## config.mk

```make
export PLATFORM = ihp-sg13g2
export DESIGN_NAME = mode_switch_controller
export DESIGN_NICKNAME = d
export VERILOG_FILES = /design/src/rtl/mode_switch_controller.sv
export SDC_FILE = /design/constraint.sdc
export NUM_CORES = 1
export LEC_CHECK = 0
export BUFFER_PORTS_ARGS = -buffer_cell sg13g2_buf_4
export CORE_MARGIN = 25
export CORE_UTILIZATION = 58
export CTS_BUF_LIST = sg13g2_buf_16
export DETAILED_ROUTE_END_ITERATION = 16
export GPL_TIMING_DRIVEN = 0
export PLACE_DENSITY = 0.9
export RECOVER_POWER = 100
export SYNTH_ARGS = -nofsm -noshare
export SYNTH_HDL_FRONTEND = slang
export SYNTH_SLANG_ARGS = --single-unit
```

## constraint.sdc

```tcl
create_clock -name clk -period 1.7 [get_ports clk]
set_input_delay 0.17 -clock clk [delete_from_list [all_inputs] [get_ports clk]]
set_output_delay 0.17 -clock clk [all_outputs]
set_load 0.05 [all_outputs]
```

## src/rtl/mode_switch_controller.sv

```systemverilog
// Mode sequencer: synchronizes and debounces three raw mode switches, enforces the
// exactly-one-switch rule, and commits a new mode only after a req/ack handshake.
module mode_switch_controller #(
    parameter int unsigned DEBOUNCE = 4
) (
    input  logic       clk,
    input  logic       rst_n,
    input  logic       switch_1,
    input  logic       switch_2,
    input  logic       switch_3,
    input  logic       change_ack,
    output logic       mod_1,
    output logic       mod_2,
    output logic       mod_3,
    output logic       change_req,
    output logic [2:0] pending_mode,
    output logic       mode_change
);

    typedef enum logic [1:0] {STABLE, SETTLE, REQ} state_t;

    localparam logic [7:0] DB = 8'(DEBOUNCE);

    state_t     state, state_n;
    logic [2:0] s1, s2, cand;
    logic [2:0] mod, mod_n;
    logic [2:0] pending, pending_n;
    logic [7:0] cnt, cnt_n;
    logic       req_n, mc_n;
    logic [2:0] pmode_n;

    always_comb begin
        cand = '0;
        unique case (s2)
            3'b001, 3'b010, 3'b100: cand = s2;
            default:                cand = '0;
        endcase
    end

    always_ff @(posedge clk or negedge rst_n) begin
        if (!rst_n) begin
            s1           <= '0;
            s2           <= '0;
            state        <= STABLE;
            mod          <= '0;
            pending      <= '0;
            cnt          <= '0;
            change_req   <= 1'b0;
            pending_mode <= '0;
            mode_change  <= 1'b0;
        end else begin
            s1           <= {switch_3, switch_2, switch_1};
            s2           <= s1;
            state        <= state_n;
            mod          <= mod_n;
            pending      <= pending_n;
            cnt          <= cnt_n;
            change_req   <= req_n;
            pending_mode <= pmode_n;
            mode_change  <= mc_n;
        end
    end

    always_comb begin
        state_n   = state;
        mod_n     = mod;
        pending_n = pending;
        cnt_n     = cnt;
        unique case (state)
            STABLE: begin
                if (cand != mod) begin
                    pending_n = cand;
                    cnt_n     = 8'd1;
                    state_n   = SETTLE;
                end
            end
            SETTLE: begin
                if (cand == mod) begin
                    state_n = STABLE;
                end else if (cand != pending) begin
                    pending_n = cand;
                    cnt_n     = 8'd1;
                end else if (cnt == DB) begin
                    state_n = REQ;
                end else if (cnt != '1) begin
                    cnt_n = cnt + 8'd1;
                end
            end
            REQ: begin
                if (change_ack) begin
                    mod_n   = pending;
                    state_n = STABLE;
                end
            end
            default: state_n = STABLE;
        endcase
    end

    // Outputs are computed from the next state so they come straight off flops.
    always_comb begin
        req_n   = (state_n == REQ);
        pmode_n = req_n ? pending_n : '0;
        mc_n    = (state == REQ) && change_ack;
    end

    assign mod_1 = mod[0];
    assign mod_2 = mod[1];
    assign mod_3 = mod[2];

endmodule

```

Word level (Yosys, flattened, before mapping):

Cells that the tools add are included.

* add/sub/neg operators: 1
* multiply operators: 0
* div/mod/pow operators: 0
* $lt $le $gt $ge: 0
* equality and inequality tests: 15
* shifts and indexed selects: 0
* muxes and demuxes: 18
* bitwise logic cells: 0
* reduce and logical (&&, ||, !) cells: 6

Operator list (number)
* 8-bit 2-to-1 mux: 5
* 8-bit one-hot mux with 2 select lines: 1
* 3-bit 2-to-1 mux: 5
* 2-bit 2-to-1 mux: 5
* 8-bit by 1-bit adder with 8-bit output, second input constant: 1
* 8-bit by 3-bit equality test with 1-bit output, second input constant: 1
* 8-bit inequality test, second input constant: 1
* 3-bit inequality test: 2
* 3-bit inequality test, second input constant: 2
* 2-bit one-hot mux with 3 select lines: 1
* 3-bit one-hot mux with 2 select lines: 1
* 5-bit AND reduction: 1
* 2-bit equality test, second input constant: 2
* 2-bit inequality test, second input constant: 2
* 3-bit by 1-bit equality test with 1-bit output, second input constant: 1
* 3-bit by 2-bit equality test with 1-bit output, second input constant: 1
* 3-bit equality test: 1
* 3-bit equality test, second input constant: 1
* 3-bit OR reduction: 1
* 2-bit by 1-bit equality test with 1-bit output, second input constant: 1
* 2-bit zero test: 1
* 2-bit AND reduction: 1
* 2-bit nonzero test: 1
* 1-bit logical AND: 1

* register bits: 27
* latch bits: 0
* bits in writable memories: 0
* ROM bits: 0
* output and inout bits: 8
* logic and storage cells: 49
* memories: 0

Logic depth before layout (Yosys ltp):

Gate-level depths: netlist of the first run.

* depth in word-level cells: 9
* depth in mapped cells: 9

Least setup slack after synthesis of the first run:

Ideal clock, no wire load.

* kind: reg-to-reg
* from: register mod[2]
* to: register cnt[6]
* data arrival time: 1164 ps
* data required time: 1576 ps
* path slack: 412 ps
* stages on the path, launching flop included: 8
* clock period less this slack: 1288 ps
* cell sequence: dfrbpq_1 > nor2b_1 > a22oi_1 > nor3_1 > or3_1 > buf_8 > nor4_2 > or4_1

* word-level cells in the longest chain between the ends: 3
* elaborated cells between the ends (all ways): 5
* those cells by class: eq/ne: 4; reduce/logical: 1

Ends and longest elaborated chain
* from (decl): RTL line 26 `logic [2:0] mod, mod_n;`
* from (signal assigned): RTL line 55 `mod <= mod_n;`
* 3-bit equality test or 3-bit inequality test (tied branches): RTL line 78, 71
* 2-bit inequality test (no line)
* 5-bit AND reduction (no line) *
* to (signal assigned): RTL line 57 `cnt <= cnt_n;`
* to (decl): RTL line 28 `logic [7:0] cnt, cnt_n;`

Every way passes the cells marked *; elsewhere a longest branch is shown, timed or not.
A chain may end at the register's enable or synchronous reset.

Worst setup path in the final report of the first run:

* from: register s2[0]
* to: register pending[1]

* word-level cells in the longest chain between the ends: 7
* elaborated cells between the ends (all ways): 12
* those cells by class: eq/ne: 6; mux: 5; reduce/logical: 1

Ends and longest elaborated chain
* from (decl): RTL line 25 `logic [2:0] s1, s2, cand;`
* from (signal assigned): RTL line 43 `s2 <= '0;`
* from (signal assigned): RTL line 53 `s2 <= s1;`
* 3-bit by 1-bit equality test with 1-bit output, or another cell as far along: RTL line 34 `unique case (s2)`
* 3-bit OR reduction: RTL line 34
* 3-bit 2-to-1 mux *: RTL line 34
* 3-bit inequality test: RTL line 80 `end else if (cand != pending) begin`
* 3-bit 2-to-1 mux: RTL line 80
* 3-bit 2-to-1 mux: RTL line 78 `if (cand == mod) begin`
* 3-bit one-hot mux with 2 select lines *: RTL line 69 `unique case (state)`
* net pending_n[1]: RTL line 27 `logic [2:0] pending, pending_n;`
* to (signal assigned): RTL line 56 `pending <= pending_n;`
* to (decl): RTL line 27

The timed path passes the listed nets; every way through them passes the cells marked *.

==> flow_metrics.py, run 1 <==
metrics = {
    "critical_path": {
        "crit_path_start": "s2[0]$_DFF_PN0_",
        "cp_top_family": "buffers and inverters",
        "slowest_delay_ns": 0.18,
        "cp.buffers_inverters": 6,
        "worst_ep_arrival_time_ns": 1.57,
        "rr_startpoint": "s2[0]$_DFF_PN0_",
        "critPathKind": "flip-flop to flip-flop",
        "crit_fanout": 8,
        "slowest_stage": "dfrbpq_1",
        "path_common_cell": "buf_2",
        "cp_cell_sequence": "buf_8, buf_2, o21ai_1, nor2b_1, a221oi_1, or3_1, buf_1, buf_2, buf_8, buf_2, nand2_1, o21ai_1",
        "endpoint_kind": "flip-flop",
        "timing.reg2reg.setup_slack_ns": 0.12,
        "startpoint_type": "flip-flop",
        "required_ns": 1.69,
    },
    "clocking": {
        "clk_pin_slew_ns": 0.02,
        "clk_latency_ns": 0.13,
        "cts_tree": "done",
        "clock-root-buffer": "buf_16",
        "clock_path_buffers": 2,
        "cts_sinks": 26,
        "htreeDepth": 2,
        "numCtsBuffers": 5,
    },
    "logic_synthesis": {
        "ys_types": 28,
        "synth_nets": 151,
        "synth.area.mux_share_pct": 2.92,
        "syn_area_um2": 2480,
        "syn_avg_cell_area_um2": 17.1,
        "synth.yosys.seq_area_share_pct": 51.3,
        "synth_compound_area_share_pct": 9.79,
        "yosysWarnings": 1,
        "synth_xor_xnor_area_share_pct": 0,
        "synth_comb_area_leader": "simple AND/OR/NAND/NOR gates",
        "synthCells": 145,
        "ys.flop_type": "dfrbpq_1",
        "synth-simple-area-share_pct": 29.9,
        "ys_ff_latch": 26,
    },
    "cells_and_area": {
        "num_antenna_cells": 0,
        "final_area_um2": 2900,
        "area_growth_pct": 16.9,
        "final_util_pct": 74.0,
        "final_cell_mix": "dfrbpq_1, buf_1, o21ai_1, nand2_1, inv_1",
        "drive_gt1_share_pct": 10.2,
        "fin_nets": 182,
        "layout_commonest_cell": "dfrbpq_1",
        "num-fill-cells": 159,
    },
    "global_route": {
        "gr-total-overflow": 0,
        "gr-usage-all-layers_pct": 4.54,
        "metal2_usage_pct": 11.3,
        "grt_busiest_layer": "Metal2",
        "grt_pass1_vias": 1136,
        "grt_pass1_wl_um": 7060,
        "metal4_usage_pct": 0,
        "grt_max_degree": 9,
        "antenna_found_initial": 0,
        "grtUsagemetal3_pct": 7.31,
    },
    "drt": {
        "wl_um": 4340,
        "ant_nets": 0,
        "remaining_drc_errors": 0,
        "drtPass1Iterations": 4,
        "post_drt_wl_per_cell_um": 24.7,
        "drt-metal2-wl_um": 2110,
        "drt_iter0_markers": 67,
        "dr_wl_metal4_um": 304,
        "metal3_length_um": 1930,
        "vias": 1225,
        "vias_per_cell": 6.96,
    },
    "floorplan": {
        "die_w_um": 115,
        "rows": 16,
        "die-area_um2": 13300,
        "nWellTaps": 0,
        "initial_utilization_pct": 63.3,
        "core_area_um2": 3920,
        "io-pin-count": 14,
        "die_y_um": 115,
    },
    "sta": {
        "skew_ns": 0.00129,
        "period_needed_ns": 1.58,
        "fin_setup_tns_ns": 0,
        "fin_crit_sh_pct": 92.8,
        "drv_slew": 0,
        "setup_violations": 0,
        "hold_violations": 0,
        "worst_pin_slew_ns": 0.312,
        "slew_headroom_pct": 87.6,
        "max_freq_mhz": 634,
        "drv_fanout": 0,
    },
    "hold_path": {
        "hold_path.class": "flip-flop to flip-flop",
        "hp-start": "s1[0]$_DFF_PN0_",
    },
    "pwr": {
        "cellPowerDensity_nw_per_um2": 550,
        "irDropWorstVdd_mv": 4.94,
        "p_leak_nw": 86.1,
        "finalPower_mw": 1.60,
    },
    "place": {
        "routabilityCongestion": 0.466,
        "placed_area_um2": 2730,
        "place_hpwl_um": 3090,
        "io_buffers": 13,
    },
    "outcome": {
        "status": "finished, final reports clean",
    },
    "run": {
        "maxCapViolCount": 0,
    },
}
synth_stat cells, types with 5 or more instances:
cell	n	area, um2
dfrbpq_1	26	1270
inv_1	9	49.0
nand2_1	16	116
nand3_1	5	45.4
nand4_1	5	54.4
nor2_1	10	72.6
nor2b_1	7	63.5
nor3_1	6	54.4
o21ai_1	16	145
layout make-up:
| type | instances | area, um2 | area share, % |
|---|---|---|---|
| flip-flops and latches | 26 | 1270 | 43.9 |
| clock inverters | 2 | 10.9 | 0.375 |
| multi-input cells | 105 | 1050 | 36.3 |
| inverters | 9 | 49.0 | 1.69 |
| repair buffers | 24 | 218 | 7.50 |
| plain buffers | 5 | 68.9 | 2.38 |
| clock buffers | 5 | 227 | 7.82 |
kinds of logic (layout without fill, tap and decap cells):
family	count (synthesis)	in the layout
simple gates	77	77
compound gates	24	24
mux	4	4
flops	26	26
buf+inv	14	45
report_power, final:
part	switching, mW	internal, mW
Combinational	0.0647	0.0502
Clock	0.171	0.432
Sequential	0.0216	0.858
state kept, by name (all words and copies together), names as in the netlist:
signal and flops:
mode_change 1, cnt 8, s2 3, state 2, pending_mode 3, mod 3, pending 3, s1 3
worst paths after layout:
path	end	depth (start not counted)
max	pending[1]$_DFF_PN0_	12
min	s2[0]$_DFF_PN0_	0
max reg2reg	pending[1]$_DFF_PN0_	12
min reg2reg	s2[0]$_DFF_PN0_	0
max in group asynchronous	cnt[4]$_DFFE_PN0P_	3
min in group asynchronous	mode_change$_DFF_PN0_	2
repair_timing:
item,CTS,global route
resized for setup,1,4
pin swaps,2,3
hold buffers,0,0
endpoints found under the setup margin,7,7
setup buffers,2,1
stage by stage:
stage | hold slack [ns] | instances | worst slack [ns]
finish | 0.191 | 176 | 0.122
global route | 0.194 | 176 | -0.00935
CTS | 0.118 | 175 | 0.0204
detailed placement | 0.186 | 166 | -0.114
global placement | 0.185 | 158 | 0.417
floorplan | 0.184 | 145 | 0.412
routing by layer:
layer	share of wire [%]	vias up
Metal4	7.0	0
Metal3	44	64
Metal1	-	603
Metal5	0	-
Metal2	49	558
Power figures use the tool's default switching activity.
==> run 2: changes to the inputs <==
- CORE_MARGIN: 25 -> not set
==> run 2 against run 1 <==
Cell count is 1.1% lower. Count of clock-buffer cells in the layout stayed put. Sequential cell count stayed put. Critical path depth is 2 lower. Via count is 1.1% lower. Cell area stayed put. Utilization stayed put. Routed wire length is 5.4% lower. Sequential power hardly changed.
==> flow_metrics.py, run 2 (synthesis gave the netlist of run 1 again) <==
metrics = {
    "floorplan": {
        "rows": 16,
        "die_y_um": 100,
        "die-area_um2": 10100,
        "core_area_um2": 3920,
        "die_w_um": 100,
        "initial_utilization_pct": 63.3,
        "io-pin-count": 14,
        "nWellTaps": 0,
    },
    "drt": {
        "wl_um": 4110,
        "post_drt_wl_per_cell_um": 23.6,
        "vias_per_cell": 6.96,
        "drt_iter0_markers": 88,
        "remaining_drc_errors": 0,
        "drtPass1Iterations": 4,
        "vias": 1211,
        "ant_nets": 0,
    },
    "sta": {
        "max_freq_mhz": 646,
        "period_needed_ns": 1.55,
        "fin_crit_sh_pct": 91.0,
        "hold_ws_ns": 0.195,
        "skew_ns": 0.00121,
        "hold_violations": 0,
        "drv_slew": 0,
        "rsz0062_at_grt": "false",
        "setup_ws_ns": 0.153,
        "setup_violations": 0,
        "worst_pin_slew_ns": 0.278,
        "drv_fanout": 0,
        "slew_headroom_pct": 88.9,
    },
    "clocking": {
        "clk_pin_slew_ns": 0.02,
        "clk_latency_ns": 0.13,
        "ctsHoldBuffers": 0,
        "cts_sinks": 26,
        "clock_path_buffers": 2,
        "htreeDepth": 2,
        "numCtsBuffers": 5,
        "clock-root-buffer": "buf_16",
        "cts_tree": "done",
    },
    "cells_and_area": {
        "layout_commonest_cell": "dfrbpq_1",
        "final_cell_mix": "dfrbpq_1, nand2_1, o21ai_1",
        "fin_nets": 180,
        "area_growth_pct": 16.9,
        "num_antenna_cells": 0,
        "drive_gt1_share_pct": 10.3,
        "largest-register": "cnt",
        "largest_reg_flops": 8,
    },
    "critical_path": {
        "cp_cell_sequence": "nor2b_1, a22oi_1, nor3_1, or3_1, buf_8, buf_2, buf_8, buf_2, nand2_1, o21ai_1",
        "cp_top_family": "simple AND/OR/NAND/NOR gates",
        "slowest_delay_ns": 0.25,
        "worst_ep_arrival_time_ns": 1.55,
        "crit_fanout": 8,
        "slowest_stage": "dfrbpq_1",
        "endpoint_kind": "flip-flop",
        "cp.buffers_inverters": 4,
        "required_ns": 1.70,
        "startpoint_type": "flip-flop",
        "critPathKind": "flip-flop to flip-flop",
    },
    "place": {
        "io_buffers": 13,
        "routabilityCongestion": 0.471,
        "dpl_worst_slack_ns": -0.106,
        "place_hpwl_um": 2980,
    },
    "global_route": {
        "antenna_found_initial": 0,
        "gr-usage-all-layers_pct": 6.50,
        "grt_pass1_wl_um": 6920,
        "grt_pass1_vias": 1159,
        "gr-total-overflow": 0,
        "grt_max_degree": 9,
    },
    "outcome": {
        "status": "finished, final reports clean",
    },
    "pwr": {
        "irDropWorstVdd_mv": 4.79,
        "finalPower_mw": 1.60,
        "cellPowerDensity_nw_per_um2": 551,
        "p_leak_nw": 86.7,
    },
    "run": {
        "maxCapViolCount": 0,
    },
    "hold_path": {
        "hold_path.class": "flip-flop to flip-flop",
    },
}
## run 2: metrics by stage
stage	util, %	setup TNS [ns]	area (um2)	std cells
CTS	75.9	0	2980	174
detailed placement	69.6	-0.437	2730	166
global placement	68.1	0	2670	158
global route	74.0	0	2900	174
floorplan	-	0	2480	145
finish	74.0	0	2900	174
## run 2: routing by layer
layer	wire, um	vias up	track usage, %
Metal1	-	596	-
Metal2	2030	553	17.8
Metal3	1760	59	9.31
Metal4	303	3	0
Metal5	16	-	0
## run 2: power by group
group / total, mW / switching [mW] / internal (mW)
clock network: 0.601 / 0.169 / 0.432
logic: 0.118 / 0.0626 / 0.0557
registers: 0.880 / 0.0218 / 0.858
total: 1.60 / 0.254 / 1.34
## run 2: worst register-to-register path, stage by stage, from the launching register on
cell and delay, ns:
dfrbpq_1 0.25, nor2b_1 0.18, a22oi_1 0.09, nor3_1 0.21
or3_1 0.16, buf_8 0.08, buf_2 0.12, buf_8 0.10
buf_2 0.11, nand2_1 0.07, o21ai_1 0.05
## run 2: final timing paths
path                                  from                   end  slack [ns]  depth (start not counted)
max in group asynchronous            rst_n       s2[2]$_DFF_PN0_        0.96                          3
max                        s2[1]$_DFF_PN0_  pending[1]$_DFF_PN0_        0.15                         10
max reg2reg                s2[1]$_DFF_PN0_  pending[1]$_DFF_PN0_        0.15                         10
min reg2reg                s1[0]$_DFF_PN0_       s2[0]$_DFF_PN0_        0.19                          0
min in group asynchronous            rst_n    cnt[5]$_DFFE_PN0P_        0.39                          2
min                        s1[0]$_DFF_PN0_       s2[0]$_DFF_PN0_        0.19                          0
## run 2: layout make-up
type                    instances  area [um2]
fillers                       162        1020
plain buffers                   5         102
multi-input cells             105        1040
flip-flops and latches         26        1270
clock inverters                 2        10.9
clock buffers                   5         227
inverters                       9        49.0
repair buffers                 22         196
## run 2: what timing repair did
item,CTS,global route
hold endpoints to repair,0,0
endpoints found under the setup margin,5,6
resized for setup,1,3
setup buffers,1,0
pin swaps,1,2
==> run 3: changes to the inputs <==
- GPL_TIMING_DRIVEN: 0 -> not set
- MAX_ROUTING_LAYER: not set -> Metal4
==> run 3 against run 2 <==
Non-clock buffer count is 7 lower. Register-to-register slack got worse by 0.02 ns. Sequential power hardly changed. Power is 0.92% lower. Global-route usage rose by 3.0 points. Sequential cell count did not move. Count of clock-buffer cells in the layout did not move. Via count up 0.66%. Clock skew grew 0.0013 ns. Cell area is 4.2% lower. Routed wire length up 5.1%. Critical path type unchanged. Largest power group unchanged.
==> flow_metrics.py, run 3 (synthesis gave the netlist of run 1 again) <==
metrics = {
    "outcome": {
        "status": "finished, final reports clean",
    },
    "sta": {
        "hold_violations": 0,
        "fin_crit_sh_pct": 92.2,
        "max_freq_mhz": 638,
        "slew_headroom_pct": 87.3,
        "period_needed_ns": 1.57,
        "drv_slew": 0,
        "setup_violations": 0,
        "worst_pin_slew_ns": 0.317,
        "drv_fanout": 0,
        "hold_ws_ns": 0.192,
        "skew_ns": 0.00248,
        "fin_setup_tns_ns": 0,
        "rsz0062_at_grt": "false",
    },
    "pwr": {
        "cellPowerDensity_nw_per_um2": 570,
        "p_leak_nw": 90.2,
        "finalPower_mw": 1.58,
        "irDropWorstVdd_mv": 4.62,
    },
    "drt": {
        "dr_wl_metal4_um": 412,
        "wl_um": 4320,
        "vias_per_cell": 7.30,
        "drt-metal2-wl_um": 2170,
        "drt_iter0_markers": 75,
        "top_layer": "Metal4",
        "remaining_drc_errors": 0,
        "post_drt_wl_per_cell_um": 25.9,
        "ant_nets": 0,
        "metal3_length_um": 1740,
        "vias": 1219,
        "drtPass1Iterations": 4,
    },
    "floorplan": {
        "io-pin-count": 14,
        "initial_utilization_pct": 63.3,
        "die_y_um": 100,
        "core_area_um2": 3920,
        "rows": 16,
        "die_w_um": 100,
        "die-area_um2": 10100,
        "nWellTaps": 0,
    },
    "global_route": {
        "gr-total-overflow": 0,
        "grt_max_degree": 9,
        "grt_pass1_vias": 1138,
        "antenna_found_initial": 0,
        "grt_pass1_wl_um": 7170,
        "gr-usage-all-layers_pct": 9.46,
    },
    "cells_and_area": {
        "largest_reg_flops": 8,
        "num-fill-cells": 174,
        "layout_commonest_cell": "dfrbpq_1",
        "area_growth_pct": 12.0,
        "num_antenna_cells": 0,
        "fin_nets": 173,
        "drive_gt1_share_pct": 6.59,
        "largest-register": "cnt",
        "final_cell_mix": "dfrbpq_1, nand2_1, o21ai_1",
    },
    "clocking": {
        "cts-resized-gates": 0,
        "htreeDepth": 2,
        "postCtsSetupBuffers": 0,
        "clock-root-buffer": "buf_16",
        "clk_pin_slew_ns": 0.02,
        "ctsHoldBuffers": 0,
        "cts_sinks": 26,
        "numCtsBuffers": 5,
        "clock_path_buffers": 2,
        "cts_tree": "done",
        "clk_latency_ns": 0.14,
    },
    "critical_path": {
        "required_ns": 1.72,
        "startpoint_type": "flip-flop",
        "critPathKind": "flip-flop to flip-flop",
        "crit_fanout": 8,
        "worst_ep_arrival_time_ns": 1.58,
        "endpoint_kind": "flip-flop",
    },
    "hold_path": {
        "hold_path.class": "flip-flop to flip-flop",
    },
    "place": {
        "place_hpwl_um": 3200,
        "io_buffers": 13,
        "routabilityCongestion": 0.570,
    },
    "run": {
        "maxCapViolCount": 0,
    },
}
-- run 3: changes by cell type in the layout (fill, tap and decap cells not counted), sizes merged --
cell,delta
buf,-7
-- run 3: final cells by class --
class                      instances  area (um2)  share of cell area (%)
clock buffer                       5         227                    8.16
clock inverter                     2        10.9                   0.392
inverter                           9        49.0                    1.76
multi-input combinational        105        1040                    37.5
sequential                        26        1270                    45.8
timing repair buffer              20         176                    6.33
-- run 3: metrics by stage --
stage               instances  cell area [um2]  util, %  setup WS, ns
floorplan                 145             2480        -         0.412
global placement          160             2620     66.9         0.259
detailed placement        160             2620     66.9         0.215
CTS                       167             2860     73.0         0.172
global route              167             2780     70.9        0.0281
finish                    167             2780     70.9         0.133
-- run 3: routing by layer --
layer   up-vias  track usage (%)
Metal5        -                -
Metal2      545             19.1
Metal3       90             9.34
Metal4        0                0
Metal1      584                -
-- run 3: path summary, 6_finish.rpt --
check                           startpoint                  to  slack, ns  depth (start not counted)
max                        s2[1]$_DFF_PN0_  cnt[3]$_DFFE_PN0P_       0.13                          7
min                        s1[0]$_DFF_PN0_     s2[0]$_DFF_PN0_       0.19                          0
max reg2reg                s2[1]$_DFF_PN0_  cnt[3]$_DFFE_PN0P_       0.13                          7
min reg2reg                s1[0]$_DFF_PN0_     s2[0]$_DFF_PN0_       0.19                          0
max in group asynchronous            rst_n  cnt[0]$_DFFE_PN0P_       0.86                          3
min in group asynchronous            rst_n  cnt[2]$_DFFE_PN0P_       0.34                          1
-- run 3: power by group --
group | internal, mW | switching (mW)
logic | 0.0374 | 0.0596
clock network | 0.432 | 0.175
registers | 0.858 | 0.0224
-- run 3: critical path, stage by stage (launching register included) --
cell	delay, ns
dfrbpq_1	0.26
nor2b_1	0.22
a22oi_1	0.10
nor3_1	0.24
or3_1	0.22
buf_2	0.16
nor4_1	0.07
or4_1	0.19
